**src/rtl/enter_button_conditioner.sv**
```systemverilog
// Enter push-button front end: two-flop synchronizer, counter debounce FSM, one-cycle press pulse.
// Define ENTER_AUTOREPEAT_EN to re-fire Enter_pulse while the button stays held.
module enter_button_conditioner #(
  parameter int unsigned DEBOUNCE_CYCLES     = 1000000,
  parameter int unsigned REPEAT_DELAY_CYCLES = 50000000,
  parameter int unsigned REPEAT_RATE_CYCLES  = 20000000
) (
  input  logic clock,
  input  logic reset,
  input  logic button_in,
  output logic Enter_pulse,
  output logic button_level
);

  if (DEBOUNCE_CYCLES < 2) begin : g_bad_debounce
    $error("DEBOUNCE_CYCLES must be at least 2");
  end

  localparam int unsigned CntW = $clog2(DEBOUNCE_CYCLES + 1);
  localparam logic [CntW-1:0] CntDone = CntW'(DEBOUNCE_CYCLES - 1);
  localparam logic [CntW-1:0] CntMax  = CntW'(DEBOUNCE_CYCLES);
  localparam logic [CntW-1:0] CntOne  = CntW'(1);

  typedef enum logic [1:0] {
    StIdle,
    StPressWait,
    StPressed,
    StReleaseWait
  } state_e;

  logic            sync1_q, sync_b_q;
  state_e          state_q, state_d;
  logic [CntW-1:0] cnt_q, cnt_d;
  logic            pulse_q, pulse_d;
  logic            level_q, level_d;
  logic            press_accept;

  // Only sync_b_q is used past this point; button_in is asynchronous.
  always_ff @(posedge clock) begin
    if (reset) begin
      sync1_q  <= 1'b0;
      sync_b_q <= 1'b0;
    end else begin
      sync1_q  <= button_in;
      sync_b_q <= sync1_q;
    end
  end

  always_comb begin
    state_d      = state_q;
    cnt_d        = cnt_q;
    press_accept = 1'b0;
    unique case (state_q)
      StIdle: begin
        if (sync_b_q) begin
          state_d = StPressWait;
          cnt_d   = CntOne;
        end
      end
      StPressWait: begin
        if (!sync_b_q) begin
          state_d = StIdle;
          cnt_d   = '0;
        end else if (cnt_q == CntDone) begin
          state_d      = StPressed;
          cnt_d        = '0;
          press_accept = 1'b1;
        end else if (cnt_q != CntMax) begin
          cnt_d = cnt_q + CntOne;
        end
      end
      StPressed: begin
        if (!sync_b_q) begin
          state_d = StReleaseWait;
          cnt_d   = CntOne;
        end
      end
      StReleaseWait: begin
        if (sync_b_q) begin
          state_d = StPressed;
          cnt_d   = '0;
        end else if (cnt_q == CntDone) begin
          state_d = StIdle;
          cnt_d   = '0;
        end else if (cnt_q != CntMax) begin
          cnt_d = cnt_q + CntOne;
        end
      end
      default: begin
        state_d = StIdle;
        cnt_d   = '0;
      end
    endcase
  end

  assign level_d = (state_d == StPressed) || (state_d == StReleaseWait);

`ifdef ENTER_AUTOREPEAT_EN
  localparam int unsigned RepMax = (REPEAT_DELAY_CYCLES > REPEAT_RATE_CYCLES) ?
                                   REPEAT_DELAY_CYCLES : REPEAT_RATE_CYCLES;
  localparam int unsigned RepW   = $clog2(RepMax + 1);
  localparam logic [RepW-1:0] RepDelay = RepW'(REPEAT_DELAY_CYCLES);
  localparam logic [RepW-1:0] RepRate  = RepW'(REPEAT_RATE_CYCLES);

  logic [RepW-1:0] rep_q, rep_d, rep_inc, rep_target;
  logic            rep_armed_q, rep_armed_d;
  logic            rep_fire;

  assign rep_inc    = rep_q + RepW'(1);
  // First repeat waits the long delay, later ones the shorter rate.
  assign rep_target = rep_armed_q ? RepRate : RepDelay;

  always_comb begin
    rep_d       = rep_q;
    rep_armed_d = rep_armed_q;
    rep_fire    = 1'b0;
    if (state_d == StIdle) begin
      rep_d       = '0;
      rep_armed_d = 1'b0;
    end else if (state_q == StPressed && state_d == StPressed) begin
      if (rep_inc == rep_target) begin
        rep_fire    = 1'b1;
        rep_d       = '0;
        rep_armed_d = 1'b1;
      end else begin
        rep_d = rep_inc;
      end
    end
  end

  always_ff @(posedge clock) begin
    if (reset) begin
      rep_q       <= '0;
      rep_armed_q <= 1'b0;
    end else begin
      rep_q       <= rep_d;
      rep_armed_q <= rep_armed_d;
    end
  end

  assign pulse_d = press_accept | rep_fire;
`else
  assign pulse_d = press_accept;
`endif

  always_ff @(posedge clock) begin
    if (reset) begin
      state_q <= StIdle;
      cnt_q   <= '0;
      pulse_q <= 1'b0;
      level_q <= 1'b0;
    end else begin
      state_q <= state_d;
      cnt_q   <= cnt_d;
      pulse_q <= pulse_d;
      level_q <= level_d;
    end
  end

  assign Enter_pulse  = pulse_q;
  assign button_level = level_q;

endmodule

```
**config.mk**
```make
export PLATFORM = asap7
export DESIGN_NAME = enter_button_conditioner
export DESIGN_NICKNAME = d
export VERILOG_FILES = /design/src/rtl/enter_button_conditioner.sv
export SDC_FILE = /design/constraint.sdc
export NUM_CORES = 1
export LEC_CHECK = 0
export ABC_AREA = 0
export BUFFER_PORTS_ARGS = -buffer_cell BUFx4_ASAP7_75t_R
export CORE_ASPECT_RATIO = 1.5
export CORE_MARGIN = 1
export CORE_UTILIZATION = 53
export CORNER = WC
export DETAILED_ROUTE_END_ITERATION = 6
export GPL_TIMING_DRIVEN = 0
export PLACE_DENSITY_LB_ADDON = 0.3
export SLEW_MARGIN = 20
export SYNTH_ARGS = -nofsm -noshare
export SYNTH_HDL_FRONTEND = slang
export SYNTH_SLANG_ARGS = --single-unit
```
**constraint.sdc**
```tcl
# times in ps, capacitances in fF
create_clock -name clock -period 530 [get_ports clock]
set_input_delay 132.5 -clock clock [delete_from_list [all_inputs] [get_ports clock]]
set_output_delay 132.5 -clock clock [all_outputs]
set_load 0.5 [all_outputs]
```
**asap7_excerpts/config.mk**
```make
# From asap7/config.mk (excerpt)
# A value set with ?= is a default, which the design's own settings replace.
export DONT_USE_CELLS          = *x1p*_ASAP7* *xp*_ASAP7*
export DONT_USE_CELLS          += SDF* ICG*
export MIN_ROUTING_LAYER       ?= M2
export MIN_CLK_ROUTING_LAYER   ?= M4
export MAX_ROUTING_LAYER       ?= M7
```
**asap7_excerpts/tech.lef**
```lef
# From asap7/lef/asap7_tech_1x_201209.lef (excerpt)
LAYER M2
  TYPE ROUTING ;
  DIRECTION HORIZONTAL ;
  WIDTH 0.018 ;
  PITCH 0.045 0.036 ;
END M2
LAYER M3
  TYPE ROUTING ;
  DIRECTION VERTICAL ;
  PITCH 0.036 ;
  WIDTH 0.018 ;
END M3
LAYER M4
  TYPE ROUTING ;
  DIRECTION HORIZONTAL ;
  PITCH 0.048 ;
  WIDTH 0.024 ;
END M4
LAYER M5
  TYPE ROUTING ;
  DIRECTION VERTICAL ;
  PITCH 0.048 ;
  WIDTH 0.024 ;
END M5
LAYER M6
  TYPE ROUTING ;
  DIRECTION HORIZONTAL ;
  PITCH 0.064 ;
  WIDTH 0.032 ;
END M6
LAYER M7
  TYPE ROUTING ;
  DIRECTION VERTICAL ;
  PITCH 0.064 ;
  WIDTH 0.032 ;
  TYPE ROUTING ;
  DIRECTION VERTICAL ;
END M7
# From asap7/lef/asap7sc7p5t_28_R_1x_220121a.lef (excerpt)
SITE asap7sc7p5t
  CLASS CORE ;
  SIZE 0.054 BY 0.270 ;
END asap7sc7p5t
```
**asap7_excerpts/setRC.tcl**
```tcl
# From asap7/setRC.tcl (excerpt)
# Resistance in kohm and capacitance in fF, per um of wire. Final timing uses extracted values instead.
set_layer_rc -layer M2 -resistance 4.62311E-02 -capacitance 1.84542E-01
set_layer_rc -layer M3 -resistance 3.63251E-02 -capacitance 1.53955E-01
set_layer_rc -layer M4 -resistance 2.03083E-02 -capacitance 1.89434E-01
set_layer_rc -layer M5 -resistance 1.93005E-02 -capacitance 1.71593E-01
set_layer_rc -layer M6 -resistance 1.18619E-02 -capacitance 1.76146E-01
set_layer_rc -layer M7 -resistance 1.25311E-02 -capacitance 1.47030E-01
set_wire_rc -signal -resistance 3.23151E-02 -capacitance 1.73323E-01
set_wire_rc -clock -resistance 5.13971E-02 -capacitance 1.44549E-01
```
**asap7_excerpts/cells.lib**
```liberty
/* Excerpt of the cell library that the flow read, with its values unchanged. It holds, for a
   selection of cell families, the type with the most instances after synthesis (run 1). Some cells
   of the worst setup path after layout (run 1) are included. Delay tables are given for some arcs
   of that path, cut to the rows and columns near its slews and loads. Of an arc's conditions, only
   those that set its delay on the path are kept. The other tables are samples, cut to their first
   index points. Units and nominal conditions, the same in each file, are given once. Other cells,
   attributes and tables are omitted. */
/* asap7/lib/NLDM/asap7sc7p5t_AO_RVT_SS_nldm_211120.lib.gz */
library (asap7sc7p5t_AO_RVT_SS_nldm_211120) {
  delay_model : table_lookup;
  capacitive_load_unit (1,ff);
  leakage_power_unit : "1pW";
  time_unit : "1ps";
  voltage_unit : "1V";
  nom_temperature : 100;
  nom_voltage : 0.63;
  operating_conditions (PVT_0P63V_100C) {
    process : 1;
    temperature : 100;
    voltage : 0.63;
  }
  lu_table_template (delay_template_7x7_x1) {
    variable_1 : input_net_transition;
    variable_2 : total_output_net_capacitance;
  }
  cell (AO22x2_ASAP7_75t_R) {
    area : 0.1458;
    pin (Y) {
      direction : output;
      function : "(A1 * A2) + (B1 * B2)";
      timing () {
        related_pin : "B2";
        timing_sense : positive_unate;
        timing_type : combinational;
        when : "(!A1 * A2 * B1)";
        cell_fall (delay_template_7x7_x1) {
          index_1 ("20, 40");
          index_2 ("1.44, 2.88, 5.76");
          values ( \
            "42.321, 47.6936, 56.4663", \
            "48.5419, 53.9151, 62.5897" \
          );
        }
      }
    }
    pin (A1) {
      direction : input;
      capacitance : 0.470834;
    }
    pin (A2) {
      direction : input;
      capacitance : 0.516788;
    }
    pin (B1) {
      direction : input;
      capacitance : 0.504317;
    }
    pin (B2) {
      direction : input;
      capacitance : 0.543511;
    }
  }
}
/* asap7/lib/NLDM/asap7sc7p5t_INVBUF_RVT_SS_nldm_220122.lib.gz */
library (asap7sc7p5t_INVBUF_RVT_SS_nldm_211120) {
  cell (INVx1_ASAP7_75t_R) {
    area : 0.04374;
    leakage_power () {
      value : 707.158;
    }
    pin (Y) {
      direction : output;
      function : "!A";
    }
    pin (A) {
      direction : input;
      capacitance : 0.578766;
    }
  }
}
/* asap7/lib/NLDM/asap7sc7p5t_OA_RVT_SS_nldm_211120.lib.gz */
library (asap7sc7p5t_OA_RVT_SS_nldm_211120) {
  lu_table_template (delay_template_7x7_x1) {
    variable_1 : input_net_transition;
    variable_2 : total_output_net_capacitance;
  }
  cell (OA211x2_ASAP7_75t_R) {
    area : 0.11664;
    pin (Y) {
      direction : output;
      function : "(A1 * B * C) + (A2 * B * C)";
      timing () {
        related_pin : "C";
        timing_sense : positive_unate;
        timing_type : combinational;
        when : "(A1 * A2 * B)";
        cell_fall (delay_template_7x7_x1) {
          index_1 ("10, 20");
          index_2 ("1.44, 2.88");
          values ( \
            "56.8892, 63.1709", \
            "60.2558, 66.5479" \
          );
        }
      }
    }
    pin (A1) {
      direction : input;
      capacitance : 0.452518;
    }
    pin (A2) {
      direction : input;
      capacitance : 0.481403;
    }
    pin (B) {
      direction : input;
      capacitance : 0.364942;
    }
    pin (C) {
      direction : input;
      capacitance : 0.375156;
    }
  }
}
/* asap7/lib/NLDM/asap7sc7p5t_SEQ_RVT_SS_nldm_220123.lib */
library (asap7sc7p5t_SEQ_RVT_SS_nldm_220123) {
  lu_table_template (delay_template_7x7) {
    variable_1 : input_net_transition;
    variable_2 : total_output_net_capacitance;
  }
  power_lut_template (passive_power_template_7x1) {
    variable_1 : input_transition_time;
  }
  cell (DFFHQNx1_ASAP7_75t_R) {
    area : 0.2916;
    leakage_power () {
      value : 3148.24;
    }
    pin (QN) {
      direction : output;
      function : "IQN";
      timing () {
        related_pin : "CLK";
        timing_sense : non_unate;
        timing_type : rising_edge;
        cell_fall (delay_template_7x7) {
          index_1 ("40, 80");
          index_2 ("2.88, 5.76");
          values ( \
            "102.591, 121.647", \
            "113.216, 132.27" \
          );
        }
      }
    }
    pin (CLK) {
      direction : input;
      capacitance : 0.446638;
      internal_power () {
        when : "(!D * !QN)";
        fall_power (passive_power_template_7x1) {
          index_1 ("5, 10");
          values ( \
            "0.451302, 0.449199" \
          );
        }
      }
    }
    pin (D) {
      direction : input;
      capacitance : 0.524726;
    }
    ff (IQN,IQNN) {
      clocked_on : "CLK";
      next_state : "!D";
    }
  }
}
/* asap7/lib/NLDM/asap7sc7p5t_SIMPLE_RVT_SS_nldm_211120.lib.gz */
library (asap7sc7p5t_SIMPLE_RVT_SS_nldm_211120) {
  lu_table_template (delay_template_7x7_x1) {
    variable_1 : input_net_transition;
    variable_2 : total_output_net_capacitance;
  }
  cell (AND3x1_ASAP7_75t_R) {
    area : 0.08748;
    leakage_power () {
      value : 1507.8;
    }
    pin (Y) {
      direction : output;
      function : "(A * B * C)";
    }
    pin (A) {
      direction : input;
      capacitance : 0.548668;
    }
    pin (B) {
      direction : input;
      capacitance : 0.511133;
    }
    pin (C) {
      direction : input;
      capacitance : 0.510343;
    }
  }
  cell (NOR2x1_ASAP7_75t_R) {
    area : 0.08748;
    leakage_power () {
      value : 1352.53;
    }
    pin (Y) {
      direction : output;
      function : "(!A * !B)";
    }
    pin (A) {
      direction : input;
      capacitance : 0.940205;
    }
    pin (B) {
      direction : input;
      capacitance : 0.955654;
    }
  }
  cell (OR3x1_ASAP7_75t_R) {
    area : 0.08748;
    leakage_power () {
      value : 1201.74;
    }
    pin (Y) {
      direction : output;
      function : "(A) + (B) + (C)";
      timing () {
        related_pin : "A";
        timing_sense : positive_unate;
        timing_type : combinational;
        cell_fall (delay_template_7x7_x1) {
          index_1 ("10, 20, 40");
          index_2 ("1.44, 2.88");
          values ( \
            "46.5391, 55.5728", \
            "48.7517, 57.772", \
            "54.2611, 63.2867" \
          );
        }
      }
    }
    pin (A) {
      direction : input;
      capacitance : 0.549179;
    }
    pin (B) {
      direction : input;
      capacitance : 0.510903;
    }
    pin (C) {
      direction : input;
      capacitance : 0.511424;
    }
  }
}
```
**Yosys cells after proc, flatten, opt, wreduce, memory -nomap -nowiden**

Index checks and enable logic that the tools add are counted.

- $add $sub $neg: 1
- Equality and inequality tests: 9
- Multiplexer cells: 15
- Bitwise logic cells: 2
- Reductions and logical operators: 4

Operators by type and width:

| kind | number |
|---|---|
| two-way mux 20 bit | 6 |
| one-hot mux 20 bit (4 select lines) | 1 |
| adder 20 x 1 -> 20 bit (second input constant) | 1 |
| equality test 20 bit (second input constant) | 1 |
| inequality test 20 bit (second input constant) | 1 |
| two-way mux 2 bit | 6 |
| equality test 2 bit (second input constant) | 4 |
| one-hot mux 2 bit (4 select lines) | 1 |
| inequality test 2 bit (second input constant) | 2 |
| OR reduction 3 bit | 1 |
| equality test 2 x 1 -> 1 bit (second input constant) | 1 |
| logical NOT 2 bit | 1 |
| inverter 1 bit | 2 |
| AND reduction 2 bit | 1 |
| logical OR 1 bit | 1 |
| two-way mux 1 bit | 1 |

- Bits in registers: 26
- Input bits: 3
- Output and inout port bits: 2
- Word-level logic and storage cells: 37

**Logic depth before layout (Yosys ltp)**

Gate-level depths: netlist (run 1).

- Depth after elaboration: 6
- Gate-level depth with buffers: 7
- Depth with buffers taken out: 5

**Least setup slack after synthesis (run 1)**

OpenSTA, ideal clock, no wires.

- Path type: reg-to-reg
- Start: reg cnt_q[2]
- End: reg cnt_q[11]
- Setup time: 7.9 ps
- Data arrival time: 470.9 ps
- Data required time: 522.1 ps
- Slack: 51.2 ps
- Stages on the path, launching flop included: 8
- Buffers on the path: 2
- Clock period less this slack: 478.8 ps
- Cells stage by stage: DFFHQNx1 OR5x2 OR3x1 OR3x1 AO22x2 BUFx6f OA211x2 BUFx6f

- Longest elaborated chain between the ends: 5
- Elaborated cells on any way between the ends: 8
- Those cells by class: add/sub (1); eq/ne (2); mux (5)

Ends and longest elaborated chain:

| element | RTL line | RTL |
|---|---|---|
| from (decl) | 33 | `logic [CntW-1:0] cnt_q, cnt_d;` |
| from (signal assigned) | 154 | `cnt_q <= cnt_d;` |
| adder 20 x 1 -> 20 bit or inequality test 20 bit (tied branches) | -- |  |
| two-way mux 20 bit | 68, 85 |  |
| two-way mux 20 bit * | 64 | `end else if (cnt_q == CntDone) begin` |
| two-way mux 20 bit, on equally long branches | 79, 61 |  |
| one-hot mux 20 bit (4 select lines) * | 53 | `unique case (state_q)` |

Mark *: on every way between the ends. The rest lies on a longest branch, timed or not.
A chain may end at the register's enable or synchronous reset.

**Worst setup path in the final report (run 1)**

Ends and elaborated chain as after synthesis.

**Cells and area after synthesis (run 1), for the excerpt's cell types**

Cells by type:

| library cell | number | area (um^2) |
|---|---|---|
| DFFHQNx1 | 25 | 7.290 |
| OR3x1 | 16 | 1.400 |
| INVx1 | 12 | 0.525 |
| AND3x1 | 11 | 0.962 |
| NOR2x1 | 11 | 0.962 |
| OA211x2 | 6 | 0.700 |
| AO22x2 | 1 | 0.146 |
| other types (29) | 78 | 8.967 |
| all cells | 160 | 20.951 |

**Cell delays on the worst setup path of the routed design (run 1)**

Loads are pin plus wire capacitance. Wire resistance can move a delay away from a plain table lookup.

- Path type: reg-to-reg
- Clock arrival at the launching flip-flop: 73.1 ps

Arcs:

| library cell | arc | transitions | input wire delay (ps) | input slew (ps) | fanout | load (fF) | cell delay (ps) |
|---|---|---|---|---|---|---|---|
| DFFHQNx1 | CLK -> QN | rise -> fall | 0.0 | 63.2 | 7 | 5.12 | 123.2 |
| OR5x2 | C -> Y | fall -> fall | 0.7 | 79.1 | 5 | 3.75 | 107.8 |
| OR3x1 | C -> Y | fall -> fall | 0.2 | 46.5 | 2 | 1.46 | 56.6 |
| OR3x1 | A -> Y | fall -> fall | 0.1 | 26.9 | 3 | 2.58 | 57.7 |
| AO22x2 | B2 -> Y | fall -> fall | 0.1 | 38.0 | 1 | 1.20 | 47.0 |
| BUFx6f | A -> Y | fall -> fall | 0.1 | 16.8 | 10 | 6.69 | 31.6 |
| OA211x2 | C -> Y | fall -> fall | 0.7 | 19.3 | 1 | 1.33 | 59.5 |
| BUFx6f | A -> Y | fall -> fall | 0.1 | 23.4 | 1 | 0.65 | 27.4 |

- Data arrival time: 585.9 ps
- Data required time: 610.8 ps
- Slack: 24.9 ps

==> results by stage, run 1 <==
Run status:
- The flow ran to the end, and the final reports show no timing, DRC or antenna violations.

Placed design:
- In this run the tool buffered the top-level ports with 3 buffer cells.
- The cell area reported after detailed placement is ~23 um2.
- The detailed placer's ending HPWL is around 250 um.
- The cell count after placement is around 220.
- Routability-driven placement finished with a final weighted congestion of 0.505.

Floorplanning:
- After floorplanning, the core was sized to cover ~38 um2.
- The die extent in y is ~9.7 um.
- The area of the die is around 69 um2.
- The die is about 7.1 um wide.
- For this configuration, the core starts out at a cell density of between 50 and 60%.
- During I/O placement, the number of pins put on the boundary was 5.
- The row count is 28.

Timing:
- Setup repair after global routing left no endpoint under its margin.
- The fmax is around 2000 MHz.
- The headroom to the max-slew limit is approximately 72%.
- The final worst hold slack is a little over 70 ps.
- The final number of max-transition violations came to 0.
- Setup violations remaining at the end of the flow were counted as 0.
- The final period demand of the worst path is between 500 and 600 ps.
- Dividing the final minimum period by the clock period gives between 90% and 100%.
- The final hold violation count is 0.
- At the pin with the least slew margin, the transition time is ~91 ps.
- The final total negative setup slack is 0 ps.
- Between clock sinks in the finished design, the worst skew comes to 8.63 ps.

Routing:
- The detailed-route via count is between 1000 and 1500.
- The total wire length after detailed routing is between 300 and 400 um.
- The ratio of routed vias to standard cells is 6.14.
- The routed wire length per instance is 1.49 um.
- The first-pass detailed-route iteration total is 2.
- In this run, the number of DRC markers left after iteration 0 of detailed routing was 31.
- After detailed routing, the number of remaining DRC violations is 0.
- The detail route stage leaves a number of antenna-violating nets equal to 0.

Layout:
- The share of cells above drive strength 1 is 33.5%.
- The area growth from synthesis to layout is 10.6%.
- The final net count is 171.
- After routing the design area is about 23 um2.
- The finished layout holds roughly 220 standard cells, fillers aside.
- The number of inserted diodes is 0.
- The count of filler cells inserted in the layout is 195.

Clock tree:
- The number of setup buffers added after CTS is 0.
- The clock passes through at most 2 buffers.
- The clock latency of the later-clocked register in the worst-skew pair is ~75 ps.
- The total clock sinks is 25.
- The CTS tree is done.
- The number of gates resized after CTS was 0.
- The root buffer cell chosen for the clock tree is BUFx2_ASAP7_75t_R.
- The hold-fix buffer count after cts is 0.
- Clock-pin slew was measured on the worst setup and hold paths at 63 ps.
- The number of H-tree levels is 1.
- Buffers inserted during clock tree synthesis total 3.

Global route:
- The total grt overflow is 0.
- Global routing used a little over 6% of the available tracks.
- The global-route wire length before repair is 563 um.
- Entering global routing, the biggest net connects 14 pins.
- The via count of the first global-routing pass was approximately 1300.

Yosys:
- The unique cell type count in the Yosys netlist is 36.
- The mean post-synth cell area is 0.131 um2.
- The sequential cell area fraction in the yosys report is a little over a third.
- The count of warnings emitted by yosys is 1.
- The top cell type by area accounts for approximately a third of the synthesized area.
- The number of instances in the synthesized netlist is 160.
- Sorting the synthesized cells by area gives the leading types as DFFHQNx1_ASAP7_75t_R (35%), OR3x1_ASAP7_75t_R (6.7%), OAI21x1_ASAP7_75t_R (5.6%).
- The synthesized design contains 25 register bits.
- Synthesis produced a netlist with a net count of around 160.
- Of all cell types, the one taking the most synthesized area is DFFHQNx1_ASAP7_75t_R.
- The synthesized netlist occupies a cell area of 21.0 um2.

Critical path:
- The library cell contributing the largest single delay on the critical path is DFFHQNx1_ASAP7_75t_R.
- In this run the critical register-to-register path is launched from cnt_q[2]$_SDFFE_PP0P_.
- The signal on the critical path passes through OR5x2 -> OR3x1 -> OR3x1 -> AO22x2 -> BUFx6f -> OA211x2 -> BUFx6f.
- The worst-case register-to-register setup slack is 25 ps.
- STA puts the critical path data arrival time at about 600 ps.
- The worst setup path is captured at a flop.
- The delay of the slowest critical-path stage is between 100 and 150 ps.
- Along the worst path, the maximum fanout reaches 10.
- STA classifies the critical path startpoint as a flop.
- The critical path is of the reg -> reg type.
- The required arrival time at the worst endpoint is between 600 and 700 ps.
- In this run the critical register-to-register path is captured at cnt_q[11]$_SDFFE_PP0P_.
- For the worst flop-to-flop path, the logic depth is 7.

Flow run:
- Max-cap violations in this run came to 0.

Power and ir drop:
- Across the VDD grid, the largest voltage drop is 1540 uV.
- Summing internal, switching and leakage power gives 0.0680 mW.
- The leakage power is 304 nW.
- For this design the ratio of total power to cell area is slightly below 3000 mW/mm2.

Worst hold path:
- Counting instances, the worst hold path has a depth of 1.
- For hold timing, the worst endpoint is sync_b_q$_SDFF_PP0_.
- In this run the worst hold path is classified as reg -> reg.
- The startpoint identified for the worst hold timing path is sync1_q$_SDFF_PP0_.
==> layout by cell type, fill, tap and decap left out, types with 3 or more instances in the layout <==
cell type / count
OAI21x1_ASAP7_75t_R: 10
AO221x1_ASAP7_75t_R: 3
OR3x1_ASAP7_75t_R: 16
NOR2x1_ASAP7_75t_R: 11
OR4x1_ASAP7_75t_R: 4
INVx1_ASAP7_75t_R: 12
OR2x2_ASAP7_75t_R: 4
BUFx2_ASAP7_75t_R: 10
NAND2x1_ASAP7_75t_R: 4
OA211x2_ASAP7_75t_R: 6
BUFx4_ASAP7_75t_R: 3
AND2x2_ASAP7_75t_R: 7
OA21x2_ASAP7_75t_R: 3
BUFx6f_ASAP7_75t_R: 3
XOR2x2_ASAP7_75t_R: 3
BUFx3_ASAP7_75t_R: 3
DFFHQNx1_ASAP7_75t_R: 25
AND4x1_ASAP7_75t_R: 4
AND3x1_ASAP7_75t_R: 11
==> final cells by class <==
class | instances | area, um2 | share of cell area, %
Inverter | 12 | 0.525 | 2.26
Buffer | 14 | 1.37 | 5.91
Timing Repair Buffer | 3 | 0.306 | 1.32
Tap cell | 56 | 1.63 | 7.04
Multi-Input combinational cell | 109 | 11.8 | 50.8
Sequential cell | 25 | 7.29 | 31.4
Clock buffer | 4 | 0.292 | 1.26
==> report_power, final <==
group / total (mW) / internal (mW) / leakage (nW) / switching, mW
registers: 0.0445 / 0.0441 / 63.4 / 0.000373
clock network: 0.0190 / 0.00601 / 3.77 / 0.0130
logic: 0.00450 / 0.00179 / 237 / 0.00247
==> state kept, by name, summed over array words and instances (netlist names) <==
| register | flops |
|---|---|
| cnt_q | 20 |
| Enter_pulse | 1 |
| button_level | 1 |
| state_q | 1 |
| sync1_q | 1 |
| sync_b_q | 1 |
==> worst max-delay path, delay by kind of cell, from the launching register on <==
| family | cells | cell delay (ps) |
|---|---|---|
| AND/OR/NAND/NOR | 3 | 222 |
| buffers and inverters | 2 | 59 |
| AO/OA/AOI/OAI | 2 | 106 |
| flip-flops | 1 | 123 |
==> metrics by stage <==
stage / setup WS, ps / util (%)
floorplan: 51.2 / -
global placement: 32.4 / 59.7
detailed placement: 31.3 / 59.7
CTS: 23.8 / 60.4
global route: 10.5 / 60.4
finish: 24.9 / 60.4
==> worst max path at each step <==
stage	from	end	slack [ps]	cells after the start
floorplan	cnt_q[2]$_SDFFE_PP0P_	cnt_q[11]$_SDFFE_PP0P_	51	7
global placement	cnt_q[2]$_SDFFE_PP0P_	cnt_q[11]$_SDFFE_PP0P_	32	7
detailed placement	cnt_q[2]$_SDFFE_PP0P_	cnt_q[11]$_SDFFE_PP0P_	31	7
CTS	cnt_q[2]$_SDFFE_PP0P_	cnt_q[11]$_SDFFE_PP0P_	24	7
global route	cnt_q[2]$_SDFFE_PP0P_	cnt_q[11]$_SDFFE_PP0P_	11	7
finish	cnt_q[2]$_SDFFE_PP0P_	cnt_q[11]$_SDFFE_PP0P_	25	7
==> metal layers <==
layer  wire [um]  share of wire, %  vias to the layer above  track usage (%)
M5             9               2.7                        0             2.10
M1             -                 -                      584                -
M7             0                 0                        -                0
M2           123                37                      725             13.0
M4            16               4.8                        9            0.912
M3           183                55                       52             13.2
M6             0                 0                        0                0
==> cell families after synthesis <==
| family | count (synthesis) | synth area share (%) |
|---|---|---|
| buffers and inverters | 26 | 9.05 |
| AO/OA/AOI/OAI | 32 | 19.2 |
| AND/OR/NAND/NOR | 72 | 33.1 |
| flip-flops | 25 | 34.8 |
| XOR/XNOR | 5 | 3.83 |
==> cells in the mapped netlist (all sizes together) <==
library cell  number
AO221              3
OA21               3
AND2               7
OA211              6
NAND2              4
OA31               1
OA33               1
AO21               2
NOR3               2
AO22               1
DFFHQN            25
INV               12
AO32               2
NAND3              2
AND4               5
OR5                2
AND3              11
AND5               1
AOI21              1
XNOR2              2
BUF               14
NOR2              11
OR3               16
OR2                5
OR4                6
AO31               1
XOR2               3
OAI22              1
OAI21             10
(Power assumes the default switching activity.)
==> run 2: changes to the inputs <==
--- a/config.mk
+++ b/config.mk
@@ -12,7 +12,7 @@
 export CORE_UTILIZATION = 53
 export CORNER = WC
 export DETAILED_ROUTE_END_ITERATION = 6
-export GPL_TIMING_DRIVEN = 0
+export MAX_ROUTING_LAYER = M5
 export PLACE_DENSITY_LB_ADDON = 0.3
 export SLEW_MARGIN = 20
 export SYNTH_ARGS = -nofsm -noshare
==> run 2 against run 1 <==
  * Critical path depth is 2 lower
  * Design area is 3.3% lower
  * Via count is 1.0% higher
  * Largest cell class unchanged
  * Largest power group unchanged
  * Highest routed layer unchanged
==> results by stage, run 2 (same netlist as run 1, synthesis figures left out) <==
Placed design:
- The number of buffers inserted by port buffering is 4 (+1).
- The cell area reported after detailed placement was 22.1 um2 (-3.3%).
- The detailed placer's ending HPWL was 245 um (-2.6%).
- The routability-driven placement congestion ratio is 0.521 (+3.2%).

Clock tree:
- The number of CTS-inserted buffers is 3 (unchanged).
- The number of H-tree levels is 1 (unchanged).
- The number of setup buffers added after CTS came to 0 (unchanged).
- The clock latency of the later-clocked register in the worst-skew pair came to 73 ps (-2 ps).
- The buffer depth of the longest clock path is 2 (unchanged).
- The count of instances resized after the clock tree is built is 0 (unchanged).
- The hold-fix buffer count after cts was 0 (unchanged).
- The register clock-pin slew on the reported worst setup and hold paths is 65 ps (+2 ps).
- TritonCTS built the clock tree.
- The total clock sinks is 25 (unchanged).
- The root buffer cell chosen for the clock tree is BUFx2_ASAP7_75t_R.

Layout:
- The post-route cell area is 22.4 um2 (-3.3%).
- The final net count is 165 (-3.5%).
- The register ranked first by flip-flop count is cnt_q.
- Relative to the synthesized area, the layout overhead comes to 7.03%.
- The final core utilization came to 58.4% (-2.0 points).
- The number of inserted diodes is 0 (unchanged).
- The number of flip-flops under the largest register name is 20 (unchanged).
- The share of cells above drive strength 1 is 31.1% (-2.5 points).
- In the layout the commonest cells are DFFHQNx1_ASAP7_75t_R (25), OR3x1_ASAP7_75t_R (16), INVx1_ASAP7_75t_R (12).
- The count of filler cells inserted in the layout came to 179 (-8.2%).
- The most common cell after layout, fill and taps aside is DFFHQNx1_ASAP7_75t_R.

Floorplanning:
- The row count came to 28 (unchanged).
- The area of the die is 69.2 um2 (unchanged).
- The die extent in y is 9.70 um (unchanged).
- The number of top-level design ports was 5 (unchanged).
- The core region area is 38.4 um2 (unchanged).
- The starting utilization of the core area is 54.6% (unchanged).
- The die width is 7.13 um (unchanged).

Global route:
- The via count of the first global-routing pass is 1356 (+2.6%).
- The pin count of the biggest net entering global routing is 15 (+1).
- The global-route wire length before repair is 562 um (-0.18%).
- The overall routing resource usage is 7.72% (+1.6 points).
- The total grt overflow came to 0 (unchanged).

Critical path:
- Traced cell by cell, the critical path runs through OR5x2 -> OR4x2 -> OR4x1 -> XOR2x2 -> AND2x2.
- The required arrival time at the worst endpoint is 583 ps (-28 ps).
- The data arrival at the endpoint of the critical path is 522 ps (-64 ps).
- The combined buffer and inverter count along the critical path came to 0 (-2).
- The worst setup path is captured at a flop.
- The largest fanout on the critical path is 12 (+2).
- The critical path is of the reg -> reg type.
- The slowest stage of the critical path belongs to the cell OR5x2_ASAP7_75t_R.
- The delay of the slowest critical-path stage is 104 ps (-20 ps).
- The category of cells accounting for the largest share of critical-path delay is simple AND/OR/NAND/NOR gates.
- The type of origin of the critical path is a flop.

Routing:
- The detailed-route via count is 1384 (+1.0%).
- The total wire length after detailed routing is 325 um (-2.4%).
- The first-pass detailed-route iteration total is 4 (+2).
- The initial DRC count is 66 (+110%).
- The ratio of routed vias to standard cells is 6.38 (+3.8%).
- The routed wire length per instance is 1.50 um (+0.30%).
- The number of remaining DRC errors is 0 (unchanged).
- The number of nets still failing antenna checks after routing is 0 (unchanged).

Flow run:
- The max-capacitance violation count is 0 (unchanged).

Timing:
- The fmax is 2130 MHz (+7.7%).
- The final hold violation count was 0 (unchanged).
- The final number of max-transition violations is 0 (unchanged).
- The final total negative setup slack was 0 ps (unchanged).
- The headroom to the max-slew limit came to 58.9% (-13 points).
- The final worst-path cycle share is 88.5% (-6.8 points).
- The worst setup skew after layout is 7.98 ps (-0.651 ps).
- The transition time at the pin with the least slew margin is 132 ps (+40.6 ps).
- Setup repair after global routing left no endpoint under its margin.
- The final number of setup-violating endpoints is 0 (unchanged).
- The final worst hold slack is 71.8 ps (+1.00 ps).
- The final period demand of the worst path is 469 ps (-36.0 ps).

Power and ir drop:
- The total power divided by cell area is 2990 mW/mm2 (+1.8%).
- The leakage power is 277 nW (-9.1%).
- The sum of internal, switching and leakage power is 0.0670 mW (-1.5%).
- The worst supply voltage drop on vdd came to 1680 uV (+9.2%).

Run status:
- The run finished with clean final reports.

Worst hold path:
- The path class of the lowest-slack min-delay path is reg -> reg.
-- run 2: cell types whose count changed in the layout (fill, tap and decap cells not counted), sizes merged --
cell and delta:
BUF -6
-- run 2: layer usage --
metal / part of all wire, % / track usage [%] / wire length, um
M2: 37 / 12.6 / 120
M3: 57 / 13.6 / 185
M4: 4.9 / 1.28 / 16
M5: 0.62 / 0.931 / 2
M6: 0 / - / 0
M7: 0 / - / 0
-- run 2: metrics by stage --
stage	worst slack [ps]	std cells
after floorplan	51.2	160
after global placement	77.6	213
after detailed placement	73.0	213
after CTS	62.1	217
after global routing	52.9	217
final	60.9	217
-- run 2: layout make-up --
cell class	instances	area [um2]	share of cell area [%]
sequential	25	7.29	32.5
inverter	12	0.525	2.34
clock buffer	4	0.292	1.30
multi-input combinational	109	11.8	52.5
tap	56	1.63	7.28
timing repair buffer	11	0.919	4.10
-- run 2: worst reg2reg max path, stage delays in order (launching register included) --
cell and delay, ps:
DFFHQNx1_ASAP7_75t_R 93, OR5x2_ASAP7_75t_R 104, OR4x2_ASAP7_75t_R 103, OR4x1_ASAP7_75t_R 71, XOR2x2_ASAP7_75t_R 52, AND2x2_ASAP7_75t_R 28
-- run 2: final timing paths --
| kind | start | end | slack, ps | cells after the start |
|---|---|---|---|---|
| worst max-delay path | cnt_q[4]$_SDFFE_PP0P_ | cnt_q[17]$_SDFFE_PP0P_ | 61 | 5 |
| worst min-delay path | sync1_q$_SDFF_PP0_ | sync_b_q$_SDFF_PP0_ | 72 | 1 |
| worst max register to register | cnt_q[4]$_SDFFE_PP0P_ | cnt_q[17]$_SDFFE_PP0P_ | 61 | 5 |
| worst min register to register | sync1_q$_SDFF_PP0_ | sync_b_q$_SDFF_PP0_ | 72 | 1 |
-- run 2: report_power, final --
part / leakage, nW / switching [mW] / internal [mW]
logic: 209 / 0.00245 / 0.00136
clock network: 3.77 / 0.0125 / 0.00601
registers: 63.4 / 0.000315 / 0.0440
==> run 3: changes to the inputs <==
--- a/config.mk
+++ b/config.mk
@@ -14,6 +14,7 @@
 export DETAILED_ROUTE_END_ITERATION = 6
 export MAX_ROUTING_LAYER = M5
 export PLACE_DENSITY_LB_ADDON = 0.3
+export REMOVE_ABC_BUFFERS = 1
 export SLEW_MARGIN = 20
 export SYNTH_ARGS = -nofsm -noshare
 export SYNTH_HDL_FRONTEND = slang
==> run 3 against run 2 <==
  * Utilization increased by 1.1 points
  * Power rose by 22%
  * Global-route usage is 0.21 points higher
  * First-iteration DRC count is 42% lower
  * Combinational power up 4%
  * Worst setup slack got worse by 8.6 ps
  * Sequential cell count stayed put
  * Worst hold slack got worse by 2.1 ps
  * Sequential power hardly changed
  * Register-to-register slack lost 9 ps
  * Clock power rose by 79%
  * Highest routed layer unchanged
==> results by stage, run 3 (same netlist as run 1, synthesis figures left out) <==
Timing:
- The final period demand of the worst path was 478 ps (+8.61 ps).
- The final hold violation count came to 0 (unchanged).
- The final worst hold slack is 69.8 ps (-2.05 ps).
- The final number of setup-violating endpoints was 0 (unchanged).
- Setup repair after global routing left no endpoint under its margin.
- The final total negative setup slack is 0 ps (unchanged).
- The headroom to the max-slew limit is 69.8% (+11 points).
- The final worst-path cycle share is 90.1% (+1.6 points).
- The final number of max-transition violations came to 0 (unchanged).
- The worst setup skew after layout is 10.3 ps (+2.30 ps).
- The fmax came to 2090 MHz (-1.8%).
- The transition time at the pin with the least slew margin is 96.5 ps (-35.1 ps).

Critical path:
- The largest fanout on the critical path is 12 (unchanged).
- The number of cells on the worst reg-to-reg path is 5 (unchanged).
- STA classifies the critical path startpoint as a flop.
- The data arrival at the endpoint of the critical path is 534 ps (+11 ps).
- The critical path goes through OR5x2 -> OR4x2 -> OR4x1 -> XOR2x2 -> AND2x2.
- The endpoint identified for the worst register-to-register timing path is cnt_q[17]$_SDFFE_PP0P_.
- The library cell contributing the largest single delay on the critical path is OR4x2_ASAP7_75t_R.
- The required arrival time at the worst endpoint was 586 ps (+3 ps).
- The worst setup path is of the reg -> reg kind.
- The delay of the slowest critical-path stage is 102 ps (about the same).
- The worst-case register-to-register setup slack is 52 ps (-9 ps).
- The kind of end point of the critical path is a flop.
- The startpoint identified for the worst register-to-register timing path is cnt_q[3]$_SDFFE_PP0P_.

Layout:
- Leaving out fill and tap cells, the most frequent cells in the layout are DFFHQNx1_ASAP7_75t_R (25), OR3x1_ASAP7_75t_R (16), INVx1_ASAP7_75t_R (12).
- The number of non-filler instances in the completed layout is 218 (+0.46%).
- From synthesis to final layout, the design area changed by 9.12%.
- cnt_q holds more flip-flops than any other register.
- The sequential cell area came to 7.29 um2 (unchanged).
- The final net count is 166 (+0.61%).
- The count of filler cells inserted in the layout is 203 (+13%).
- The final core utilization is 59.6% (+1.1 points).
- The combined area of the multi-input logic cells is 11.8 um2 (unchanged).
- The number of inserted diodes was 0 (unchanged).
- The number of flip-flops under the largest register name is 20 (unchanged).
- The most common cell after layout, fill and taps aside is DFFHQNx1_ASAP7_75t_R.
- The share of cells above drive strength 1 is 31.5% (+0.43 points).

Worst hold path:
- The hold path endpoint is sync_b_q$_SDFF_PP0_.
- The min-delay analysis places its worst path in the category reg -> reg.
- The number of cells on the worst hold path is 1 (unchanged).
- The startpoint of the most critical hold path is sync1_q$_SDFF_PP0_.

Clock tree:
- The count of instances resized after the clock tree is built came to 0 (unchanged).
- The number of H-tree levels was 1 (unchanged).
- The clock latency of the later-clocked register in the worst-skew pair is 78 ps (+5 ps).
- TritonCTS built the clock tree.
- The register clock-pin slew on the reported worst setup and hold paths is 73 ps (+8 ps).
- The total clock sinks is 25 (unchanged).
- The number of setup buffers added after CTS is 0 (unchanged).
- The number of CTS-inserted buffers is 3 (unchanged).
- The buffer depth of the longest clock path was 2 (unchanged).
- The cell at the root of the clock tree is BUFx2_ASAP7_75t_R.
- The hold-fix buffer count after cts is 0 (unchanged).

Power and ir drop:
- The worst supply voltage drop on vdd is 3820 uV (+130%).
- The sum of internal, switching and leakage power is 0.0819 mW (+22%).
- The leakage power came to 287 nW (+3.7%).
- The total power divided by cell area is 3580 mW/mm2 (+20%).

Routing:
- The ratio of routed vias to standard cells came to 6.52 (+2.2%).
- The detailed-route via count is 1421 (+2.7%).
- The number of remaining DRC errors is 0 (unchanged).
- The total wire length after detailed routing is 338 um (+4.0%).
- The initial DRC count was 38 (-42%).
- The number of nets still failing antenna checks after routing is 0 (unchanged).
- The M4 routed wirelength came to 17 um (+6.3%).
- The routed wire length per instance came to 1.55 um (+3.5%).
- The routed length on M3 is 192 um (+3.8%).
- The first-pass detailed-route iteration total is 3 (-1).
- The M2 wire length is 121 um (+0.83%).

Placed design:
- The cell count after placement is 214 (+0.47%).
- The detailed placer's ending HPWL is 252 um (+2.9%).
- The number of buffers inserted by port buffering was 4 (unchanged).
- The routability-driven placement congestion ratio is 0.521 (about the same).

Floorplanning:
- The die extent in y is 9.70 um (unchanged).
- The core region area was 38.4 um2 (unchanged).
- The row count was 28 (unchanged).
- The die width came to 7.13 um (unchanged).
- The number of top-level design ports is 5 (unchanged).
- The starting utilization of the core area is 54.6% (unchanged).
- The area of the die is 69.2 um2 (unchanged).

Global route:
- The overall routing resource usage is 7.93% (+0.21 points).
- The total grt overflow is 0 (unchanged).
- The global-route wire length before repair is 556 um (-1.1%).
- The via count of the first global-routing pass came to 1286 (-5.2%).
- The pin count of the biggest net entering global routing is 16 (+1).

Run status:
- The run finished with clean final reports.

Flow run:
- The max-capacitance violation count came to 0 (unchanged).
[run 3: cell count changes in the layout (fill, tap and decap cells not counted), sizes merged]
cell  previous run  this run
BUF             15        16
[run 3: metrics by stage]
stage	instance area, um2	setup WS (ps)
final	22.9	52.3
after detailed placement	22.2	69.7
after global routing	22.9	43.1
after floorplan	19.6	54.9
after global placement	22.2	76.5
after CTS	22.9	55.1
[run 3: power breakdown]
group | internal (mW) | leakage (nW) | total, mW | switching, mW
logic | 0.00139 | 211 | 0.00420 | 0.00260
registers | 0.0441 | 63.4 | 0.0443 | 0.000200
clock network | 0.0194 | 12.7 | 0.0333 | 0.0139
[run 3: worst max-delay path by stage]
stage / start / slack [ps] / cells past startpoint / endpoint
after floorplan: cnt_q[2]$_SDFFE_PP0P_ / 55 / 5 / cnt_q[15]$_SDFFE_PP0P_
after global placement: cnt_q[4]$_SDFFE_PP0P_ / 76 / 5 / cnt_q[17]$_SDFFE_PP0P_
after detailed placement: cnt_q[3]$_SDFFE_PP0P_ / 70 / 5 / cnt_q[15]$_SDFFE_PP0P_
after CTS: cnt_q[3]$_SDFFE_PP0P_ / 55 / 5 / cnt_q[17]$_SDFFE_PP0P_
after global routing: cnt_q[3]$_SDFFE_PP0P_ / 43 / 5 / cnt_q[17]$_SDFFE_PP0P_
final: cnt_q[3]$_SDFFE_PP0P_ / 52 / 5 / cnt_q[17]$_SDFFE_PP0P_
[run 3: routing by layer]
layer / global-route usage, % / up-vias / part of all wire (%)
M7: - / - / 0
M6: - / 0 / 0
M5: 1.80 / 0 / 1.8
M4: 1.28 / 8 / 5.0
M3: 13.8 / 60 / 57
M2: 12.3 / 779 / 36
M1: - / 574 / -
[run 3: layout make-up]
type / count / area share, %
multi-input cells: 109 / 51.5
flip-flops and latches: 25 / 31.9
well taps: 56 / 7.14
repair buffers: 12 / 4.34
clock buffers: 4 / 2.87
inverters: 12 / 2.30
[run 3: worst max-delay path, delay by kind of cell (launching register included)]
kind	cells	cell delay [ps]
simple gates	4	303
flops	1	97
xor+xnor	1	53
